===== src/rtl/writeback_port_arbiter.sv =====
// Shares the register-file write port between pipeline writeback and a FIFO-buffered
// long-latency unit. Define WBARB_BYPASS_EN for same-cycle writes of long-unit results on an idle port.
module writeback_port_arbiter #(
  parameter int unsigned DEPTH        = 4,
  parameter int unsigned STARVE_LIMIT = 8
) (
  input  logic        i_Clock,
  input  logic        i_Reset_n,
  input  logic        i_WbRegWrite,
  input  logic [4:0]  i_WbRd,
  input  logic [31:0] i_WbValue,
  output logic        o_StallWb,
  input  logic        i_LuValid,
  input  logic [4:0]  i_LuRd,
  input  logic [31:0] i_LuValue,
  output logic        o_LuReady,
  input  logic        i_IssueValid,
  input  logic [4:0]  i_IssueRd,
  output logic [31:0] o_PendingMask,
  output logic        o_RegWrite,
  output logic [4:0]  o_Rd,
  output logic [31:0] o_Value
);

  localparam int unsigned AddrW = (DEPTH > 1) ? $clog2(DEPTH) : 1;
  localparam int unsigned PtrW  = AddrW + 1;
  localparam int unsigned CntW  = 8;

  logic [4:0]      rdMem  [DEPTH];
  logic [31:0]     valMem [DEPTH];
  logic [PtrW-1:0] wrPtr;
  logic [PtrW-1:0] rdPtr;
  logic [PtrW-1:0] count;
  logic [PtrW-1:0] countNext;
  logic            fullQ;
  logic            fifoEmpty;
  logic [4:0]      headRd;
  logic [31:0]     headValue;

  logic [CntW-1:0] starveCnt;
  logic [CntW-1:0] starveNext;
  logic            stallQ;
  logic            stallNext;
  logic [31:0]     pendingQ;
  logic [31:0]     pendingNext;

  logic            wbEff;
  logic            luAccept;
  logic            doPush;
  logic            doPop;
  logic            headLoses;
  logic            bypassHit;
  logic            regWriteC;
  logic [4:0]      rdC;
  logic [31:0]     valueC;

  assign count     = wrPtr - rdPtr;
  assign fifoEmpty = (count == '0);
  assign headRd    = rdMem[rdPtr[AddrW-1:0]];
  assign headValue = valMem[rdPtr[AddrW-1:0]];

  assign wbEff     = i_WbRegWrite && (i_WbRd != 5'd0);
  assign o_LuReady = i_Reset_n & ~fullQ;
  assign luAccept  = i_LuValid && o_LuReady;

`ifdef WBARB_BYPASS_EN
  // Idle port and empty FIFO: the long-unit result skips the buffer entirely.
  assign bypassHit = luAccept && (i_LuRd != 5'd0) && fifoEmpty && !wbEff;
`else
  assign bypassHit = 1'b0;
`endif

  assign doPush = luAccept && (i_LuRd != 5'd0) && !bypassHit;

  // Write-port arbitration; a stalled pipeline never writes.
  always_comb begin
    regWriteC = 1'b0;
    rdC       = i_WbRd;
    valueC    = i_WbValue;
    doPop     = 1'b0;
    headLoses = 1'b0;
    if (stallQ) begin
      doPop = !fifoEmpty;
    end else if (wbEff) begin
      regWriteC = 1'b1;
      headLoses = !fifoEmpty;
    end else begin
      doPop = !fifoEmpty;
    end
    if (doPop) begin
      regWriteC = 1'b1;
      rdC       = headRd;
      valueC    = headValue;
    end else if (bypassHit) begin
      regWriteC = 1'b1;
      rdC       = i_LuRd;
      valueC    = i_LuValue;
    end
  end

  assign countNext = count + PtrW'(doPush) - PtrW'(doPop);

  // Starvation tracking: stall latches once the head has lost too often, releases after drain.
  always_comb begin
    starveNext = starveCnt;
    if (doPop || fifoEmpty) begin
      starveNext = '0;
    end else if (headLoses && (starveCnt != '1)) begin
      starveNext = starveCnt + CntW'(1);
    end
    if (stallQ) begin
      stallNext = !fifoEmpty;
    end else begin
      stallNext = (starveNext >= CntW'(STARVE_LIMIT));
    end
  end

  // Pending scoreboard; a same-cycle issue to the retiring register keeps the bit set.
  always_comb begin
    pendingNext = pendingQ;
    if (doPop || bypassHit) begin
      pendingNext[rdC] = 1'b0;
    end
    if (i_IssueValid) begin
      pendingNext[i_IssueRd] = 1'b1;
    end
    pendingNext[0] = 1'b0;
  end

  always_ff @(posedge i_Clock or negedge i_Reset_n) begin
    if (!i_Reset_n) begin
      wrPtr     <= '0;
      rdPtr     <= '0;
      fullQ     <= 1'b0;
      starveCnt <= '0;
      stallQ    <= 1'b0;
      pendingQ  <= '0;
    end else begin
      if (doPush) begin
        wrPtr <= wrPtr + PtrW'(1);
      end
      if (doPop) begin
        rdPtr <= rdPtr + PtrW'(1);
      end
      fullQ     <= (countNext == PtrW'(DEPTH));
      starveCnt <= starveNext;
      stallQ    <= stallNext;
      pendingQ  <= pendingNext;
    end
  end

  always_ff @(posedge i_Clock) begin
    if (doPush) begin
      rdMem[wrPtr[AddrW-1:0]]  <= i_LuRd;
      valMem[wrPtr[AddrW-1:0]] <= i_LuValue;
    end
  end

  assign o_RegWrite    = regWriteC & i_Reset_n;
  assign o_Rd          = rdC;
  assign o_Value       = valueC;
  assign o_StallWb     = stallQ;
  assign o_PendingMask = pendingQ;

endmodule


===== config.mk =====
export PLATFORM = ihp-sg13g2
export DESIGN_NAME = writeback_port_arbiter
export DESIGN_NICKNAME = d
export VERILOG_FILES = /design/src/rtl/writeback_port_arbiter.sv
export SDC_FILE = /design/constraint.sdc
export NUM_CORES = 1
export LEC_CHECK = 0
export BUFFER_PORTS_ARGS = -buffer_cell sg13g2_buf_2
export CAP_MARGIN = 40
export CORE_ASPECT_RATIO = 0.75
export CORE_MARGIN = 20
export CORE_UTILIZATION = 51
export DETAILED_ROUTE_END_ITERATION = 10
export PLACE_DENSITY = 0.76
export SLEW_MARGIN = 20
export SYNTH_ARGS = -nofsm -noshare
export SYNTH_HDL_FRONTEND = slang
export SYNTH_SLANG_ARGS = --single-unit

===== constraint.sdc =====
create_clock -name i_Clock -period 1.3 [get_ports i_Clock]
set_clock_uncertainty 0.1 [all_clocks]
set_input_delay 0.13 -clock i_Clock [delete_from_list [all_inputs] [get_ports i_Clock]]
set_output_delay 0.13 -clock i_Clock [all_outputs]
set_load 0.05 [all_outputs]

==> results of run 1 <==
==> registers in the layout (all words and copies together), names as in the netlist <==
signal and flops:
rdPtr 3, valMem 128, o_PendingMask 31, starveCnt 8
rdMem 20, o_StallWb 1, fullQ 1, wrPtr 3
==> synthesized netlist by cell type, drive strengths merged <==
library cell | n | share of area
nand3 | 7 | 0.0038
or4 | 2 | 0.0017
nand2 | 66 | 0.028
nor2b | 13 | 0.0070
a22oi | 1 | 0.00064
nand4 | 1 | 0.00065
inv | 8 | 0.0026
buf | 51 | 0.043
nor4 | 1 | 0.00065
or2 | 2 | 0.0011
nand2b | 8 | 0.0043
dfrbpq | 195 | 0.57
tielo | 1 | 0.00043
nor3 | 5 | 0.0027
mux2 | 184 | 0.20
tiehi | 1 | 0.00043
nor2 | 13 | 0.0056
nand3b | 4 | 0.0030
a21oi | 3 | 0.0016
xnor2 | 11 | 0.0095
and3 | 5 | 0.0038
or3 | 1 | 0.00075
xor2 | 5 | 0.0043
o21ai | 41 | 0.022
and2 | 7 | 0.0038
mux4 | 37 | 0.084
==> placed cells by master, fill, tap and decap left out, types with 6 or more instances in the layout <==
cell / synthesis / layout
mux4_1: 37 / 37
nand2b_1: 8 / 6
and2_1: 7 / 6
buf_4: 14 / 6
tiehi: 1 / 148
buf_2: 8 / 143
nand3_1: 7 / 7
inv_1: 8 / 11
xnor2_1: 11 / 11
nor2_1: 13 / 12
buf_1: 14 / 57
buf_8: 15 / 104
mux2_2: 0 / 36
buf_16: 0 / 29
nand2_1: 66 / 61
nor2b_1: 13 / 9
o21ai_1: 41 / 41
dfrbpq_1: 195 / 192
mux2_1: 184 / 148
dlygate4sd3_1: 0 / 51
==> through the flow <==
step	TNS [ps]	utilization	setup slack, ps	instance area (sq um)
finish	-16520	0.749	-357	23800
global route	-23250	0.749	-468	23800
CTS	-14490	0.739	-371	23400
detailed placement	-14000	0.637	-196	20200
global placement	-11490	0.637	-160	20200
floorplan	-5400	-	-241	18300
==> what timing repair did <==
item                       4_1_cts  5_1_grt
hold buffers                    51        0
resized for setup              103       30
hold endpoints to repair       179        0
setup endpoints to repair       85       72
pin swaps                       11       27
setup buffers                   15       24
==> path summary, 6_finish.rpt <==
path,start,to,slack [ps],cells past startpoint
max,rdPtr[0],o_Value[14],-360,7
min,i_LuValid,wrPtr[1],30,5
max reg2reg,rdPtr[0],o_PendingMask[12],-160,9
min reg2reg,o_PendingMask[20],o_PendingMask[20],190,2
max in group asynchronous,i_Reset_n,o_PendingMask[3],360,5
min in group asynchronous,i_Reset_n,starveCnt[6],180,3
==> per-layer routing <==
layer | up-vias | wire, um | track usage
Metal4 | 0 | 859 | 0.00177
Metal3 | 145 | 14900 | 0.147
Metal5 | - | 0 | 0
Metal2 | 2963 | 18100 | 0.214
Metal1 | 3429 | - | -
==> layout make-up <==
class	count	area (sq um)	area share
flip-flops and latches	195	9560	0.402
multi-input cells	417	6660	0.280
repair buffers	340	4890	0.206
clock buffers	50	1510	0.0636
tie cells	149	1080	0.0455
inverters	8	43.5	0.00183
clock inverters	3	16.3	0.000687
==> critical path, delay by kind of cell (launching register included) <==
family	cells	cell delay, ps
XOR/XNOR	1	120
buffers and inverters	3	290
multiplexers	1	150
AND/OR/NAND/NOR	2	280
flip-flops	1	210
==> power by group through the flow <==
stage / Sequential [W] / Clock (W) / Combinational, W
global placement: 0.0130 / 0 / 0.0104
floorplan: 0.0135 / 0 / 0.00717
finish: 0.0130 / 0.00548 / 0.0129
CTS: 0.0130 / 0.00553 / 0.0123
detailed placement: 0.0131 / 0 / 0.0105
global route: 0.0132 / 0.00577 / 0.0136
==> cell families (layout without fill, tap and decap cells) <==
family	count (synthesis)	count (layout)	share of synthesized area
AOI/OAI and AO/OA	45	45	0.0243
xor gates and xnor gates	16	16	0.0138
buffers and inverters	59	401	0.0459
DFF	195	195	0.566
muxes	221	221	0.282
other	2	149	0.000861
and+or+nand+nor	135	135	0.0671
==> impl_metrics.ini, run 1 <==
[worst_setup_path]
path_common_cell = buf_8
cp_slowest_stage_delay_ps = 210
cp_cell_sequence = xnor2_1, nand3_1, and2_2, buf_8, buf_16, mux2_2, buf_8
cp_slowest_cell = dfrbpq_2
cp_data_required_time_ps = 1070
crit_arrival_ps = 1430
worstSetupStartpointType = flip-flop
critical_path_class = reg -> out
cp-end-kind = primary output
critPathMaxFanout = 8

[drt]
drt-pass1-iter-count = 5
drc = 0
wire_per_inst_um = 29.1
vias = 6537
postRouteWirelength_um = 33900
vias_per_cell = 5.63
drtAntennaViolNets = 0
drt_iter0_markers = 337

[status]
status = finished, violations left
violations = max-fanout violations, negative setup slack

[placement]
place_hpwl_um = 24200
port_buffers = 154
placed_cells = 1032
gp_congestion = 0.538

[sta]
whs_ps = 28.9
final.min_clock_period_ps = 1660
setup_violations = 70
relSlewSlack = 0.849
hold_viol = 0
fin_crit_sh = 1.27
fmax_ghz = 0.604
drv_fanout = 1
drv_slew = 0
worst_slew_pin_slew_ps = 378
fin_ws_ps = -357
rsz0062_at_grt = true

[layout]
drive_gt1_frac = 0.293
instances_no_fill = 1162
fill_cells = 1183
area_growth_pct = 40.9
n_antenna_cell = 0
fin_nets = 1244

[power_and_ir_drop]
p_comb_frac = 0.411
p_sw_w = 0.00847
seqPwrFrac = 0.414
intPower_w = 0.0229
vdd_drop_max_v = 0.0420
total_power_w = 0.0314
netSwitchingFraction = 0.270
p_per_area_mw_per_mm2 = 1320
pwr-share-clk = 0.175
p_leak_nw = 745

[flow_run]
max_cap_viol_count = 0

[clock_network]
cts_inserted_buffers = 49
root_buffer = buf_8
clockBufferDepth = 3
path_clk_slew_ps = 30
cts-htree-levels = 5
clk_latency_ps = 370
cts_tree = done
cts.sinks = 195

[global_route]
grt_pass1_vias = 7122
grt_overflow = 0
grt_pass1_wl_um = 50600
grt_max_degree = 17
antenna_found_initial = 0
grt.total_usage = 0.0891

[die]
die_w_um = 250
io_pins = 156
taps = 0
std_cell_rows = 40
dieHeight_um = 197
start_util = 0.532
dieArea_sq_mm = 0.0494
coreArea_sq_mm = 0.0317

[synth]
yosysUniqueCellTypes = 30
avgSynthCellArea_sq_um = 25.1
ys_seq_area_frac = 0.566
synth_area_sq_mm = 0.0169
syn_inst = 673
ys_ff_latch = 195
yosys_warnings = 1

[hold_path]
hold_path_class = in -> reg
No activity file was read; power rests on OpenSTA's default activity.
==> run 2, diff against run 1 <==
--- a/config.mk
+++ b/config.mk
@@ -5,13 +5,13 @@
 export SDC_FILE = /design/constraint.sdc
 export NUM_CORES = 1
 export LEC_CHECK = 0
-export BUFFER_PORTS_ARGS = -buffer_cell sg13g2_buf_2
 export CAP_MARGIN = 40
 export CORE_ASPECT_RATIO = 0.75
 export CORE_MARGIN = 20
-export CORE_UTILIZATION = 51
+export CORE_UTILIZATION = 55
 export DETAILED_ROUTE_END_ITERATION = 10
-export PLACE_DENSITY = 0.76
+export DONT_BUFFER_PORTS = 1
+export PLACE_DENSITY = 0.75
 export SLEW_MARGIN = 20
 export SYNTH_ARGS = -nofsm -noshare
 export SYNTH_HDL_FRONTEND = slang
==> run 2 against run 1 <==
Effect of this change:
- the flow still finishes with violations (max-fanout violations, negative setup slack)
- sequential share of layout area grew 3.8 points
- maximum frequency grew 1.3%
- final area fell by 8.7%
- sequential cell count is the same
- combinational power shrank 24%
- die area shrank 6.0%
- via count is 5.9% lower
- total power decreased by 7.1%
- largest cell class unchanged
- highest routed layer is now Metal5
==> impl_metrics.ini, run 2 (synthesized netlist as in run 1, its figures left out) <==
[sta]
fin_ws_ps = -336
relSlewSlack = 0.826
hold_viol = 0
setup_violations = 70
fmax_ghz = 0.611
drv_fanout = 1
fin_crit_sh = 1.26
rsz0062_at_grt = true
final.min_clock_period_ps = 1640
setup_tns_ps = -15210
drv_slew = 0
worst_slew_pin_slew_ps = 437

[drt]
vias_per_cell = 6.12
drtAntennaViolNets = 0
drt-pass1-iter-count = 5
drc = 0
wire_per_inst_um = 32.7
postRouteWirelength_um = 32900
vias = 6154
drt_iter0_markers = 347

[layout]
fill_cells = 1139
fin_util = 0.730
drive_gt1_frac = 0.174
final_cell_mix = 192 x dfrbpq_1, 148 x mux2_1, 148 x tiehi, 70 x buf_8, 67 x buf_1
fin_nets = 1088
area_growth_pct = 28.6
n_antenna_cell = 0
instances_no_fill = 1006
final_common_cell = dfrbpq_1
largest_register_ffs = 128

[worst_setup_path]
cp_data_required_time_ps = 1070
path_common_cell = buf_8
worstSetupStartpointType = flip-flop
cp_slowest_stage_delay_ps = 210
cp_slowest_cell = dfrbpq_2
cp_cell_sequence = xnor2_1, nand3_1, and2_2, buf_8, buf_16, o21ai_1, buf_8
cp_num_buf_inv = 3
cp-end-kind = primary output
crit_arrival_ps = 1410
critical-path-top-delay-family = buffers and inverters
critical_path_class = reg -> out
critPathMaxFanout = 6

[die]
dieHeight_um = 192
std_cell_rows = 39
start_util = 0.567
io_pins = 156
coreArea_sq_mm = 0.0297
die_w_um = 242
taps = 0
dieArea_sq_mm = 0.0464

[power_and_ir_drop]
p_leak_nw = 711
netSwitchingFraction = 0.278
p_comb_frac = 0.336
p_sw_w = 0.00810
vdd_drop_max_v = 0.0199
intPower_w = 0.0211
seqPwrFrac = 0.476
pwr-share-clk = 0.188
p_per_area_mw_per_mm2 = 1340

[clock_network]
path_clk_slew_ps = 30
cts-htree-levels = 5
clockBufferDepth = 3
root_buffer = buf_8
cts_inserted_buffers = 49
clk_latency_ps = 380
cts.sinks = 195
cts_tree = done

[status]
status = finished, violations left
violations = max-fanout violations, negative setup slack

[placement]
port_buffers = 0
gp_congestion = 0.529
placed_cells = 855
place_hpwl_um = 23600

[global_route]
grt_overflow = 0
grt_pass1_vias = 6544
antenna_found_initial = 0
grt_max_degree = 48
grt_pass1_wl_um = 49400
grt.total_usage = 0.0929

[hold_path]
hold_path_class = in -> reg

[flow_run]
max_cap_viol_count = 0
-- run 2: power by group through the flow --
stage | combinational, W | sequential (W) | clock (W)
detailed placement | 0.00856 | 0.0140 | 0
global route | 0.0104 | 0.0141 | 0.00577
finish | 0.00981 | 0.0139 | 0.00549
global placement | 0.00837 | 0.0138 | 0
floorplan | 0.00717 | 0.0135 | 0
CTS | 0.00952 | 0.0139 | 0.00552
-- run 2: through the flow --
stage                     hold WS, ps  area (sq um)  power (W)  setup slack [ps]
after floorplan                   127         18300     0.0206              -241
after global placement            149         18600     0.0222             -63.8
after detailed placement          147         18600     0.0225              -115
after CTS                        21.4         21400     0.0290              -348
after global routing             20.4         21700     0.0303              -444
final                            46.7         21700     0.0292              -336
-- run 2: worst paths after layout --
kind	startpoint	endpoint	slack, ps	depth (start not counted)
max	rdPtr[0]	o_Rd[1]	-340	7
min	i_IssueValid	o_PendingMask[28]	50	4
max reg2reg	rdPtr[1]	fullQ	-300	16
min reg2reg	starveCnt[2]	starveCnt[2]	210	2
max in group asynchronous	i_Reset_n	o_PendingMask[5]	90	5
min in group asynchronous	i_Reset_n	starveCnt[3]	300	2
-- run 2: what timing repair did --
action,in CTS,in global routing
gates cloned,0,0
hold buffers,50,0
endpoints found under the hold margin,228,0
gates resized for setup,36,21
setup buffers,36,12
endpoints found under the setup margin,71,157
pin swaps,36,22
-- run 2: layout make-up --
cell class | instances | area [sq um] | share of cell area
Clock inverter | 3 | 16.3 | 0.000753
Timing Repair Buffer | 184 | 2830 | 0.130
Inverter | 8 | 43.5 | 0.00201
Multi-Input combinational cell | 417 | 6660 | 0.307
Clock buffer | 50 | 1510 | 0.0697
Sequential cell | 195 | 9560 | 0.441
Tie cell | 149 | 1080 | 0.0499
-- run 2: worst reg2reg max path, delay by kind of cell, from the launching register on --
kind	cells	stage delay, ps
buf+inv	10	700
xor+xnor	1	130
compound gates	2	130
flops	1	190
simple gates	3	230
-- run 2: metal layers --
metal	vias up	routed length, um	global-route usage
Metal5	-	3	0
Metal4	4	838	0.00228
Metal3	144	14000	0.143
Metal2	2894	18100	0.237
Metal1	3112	-	-
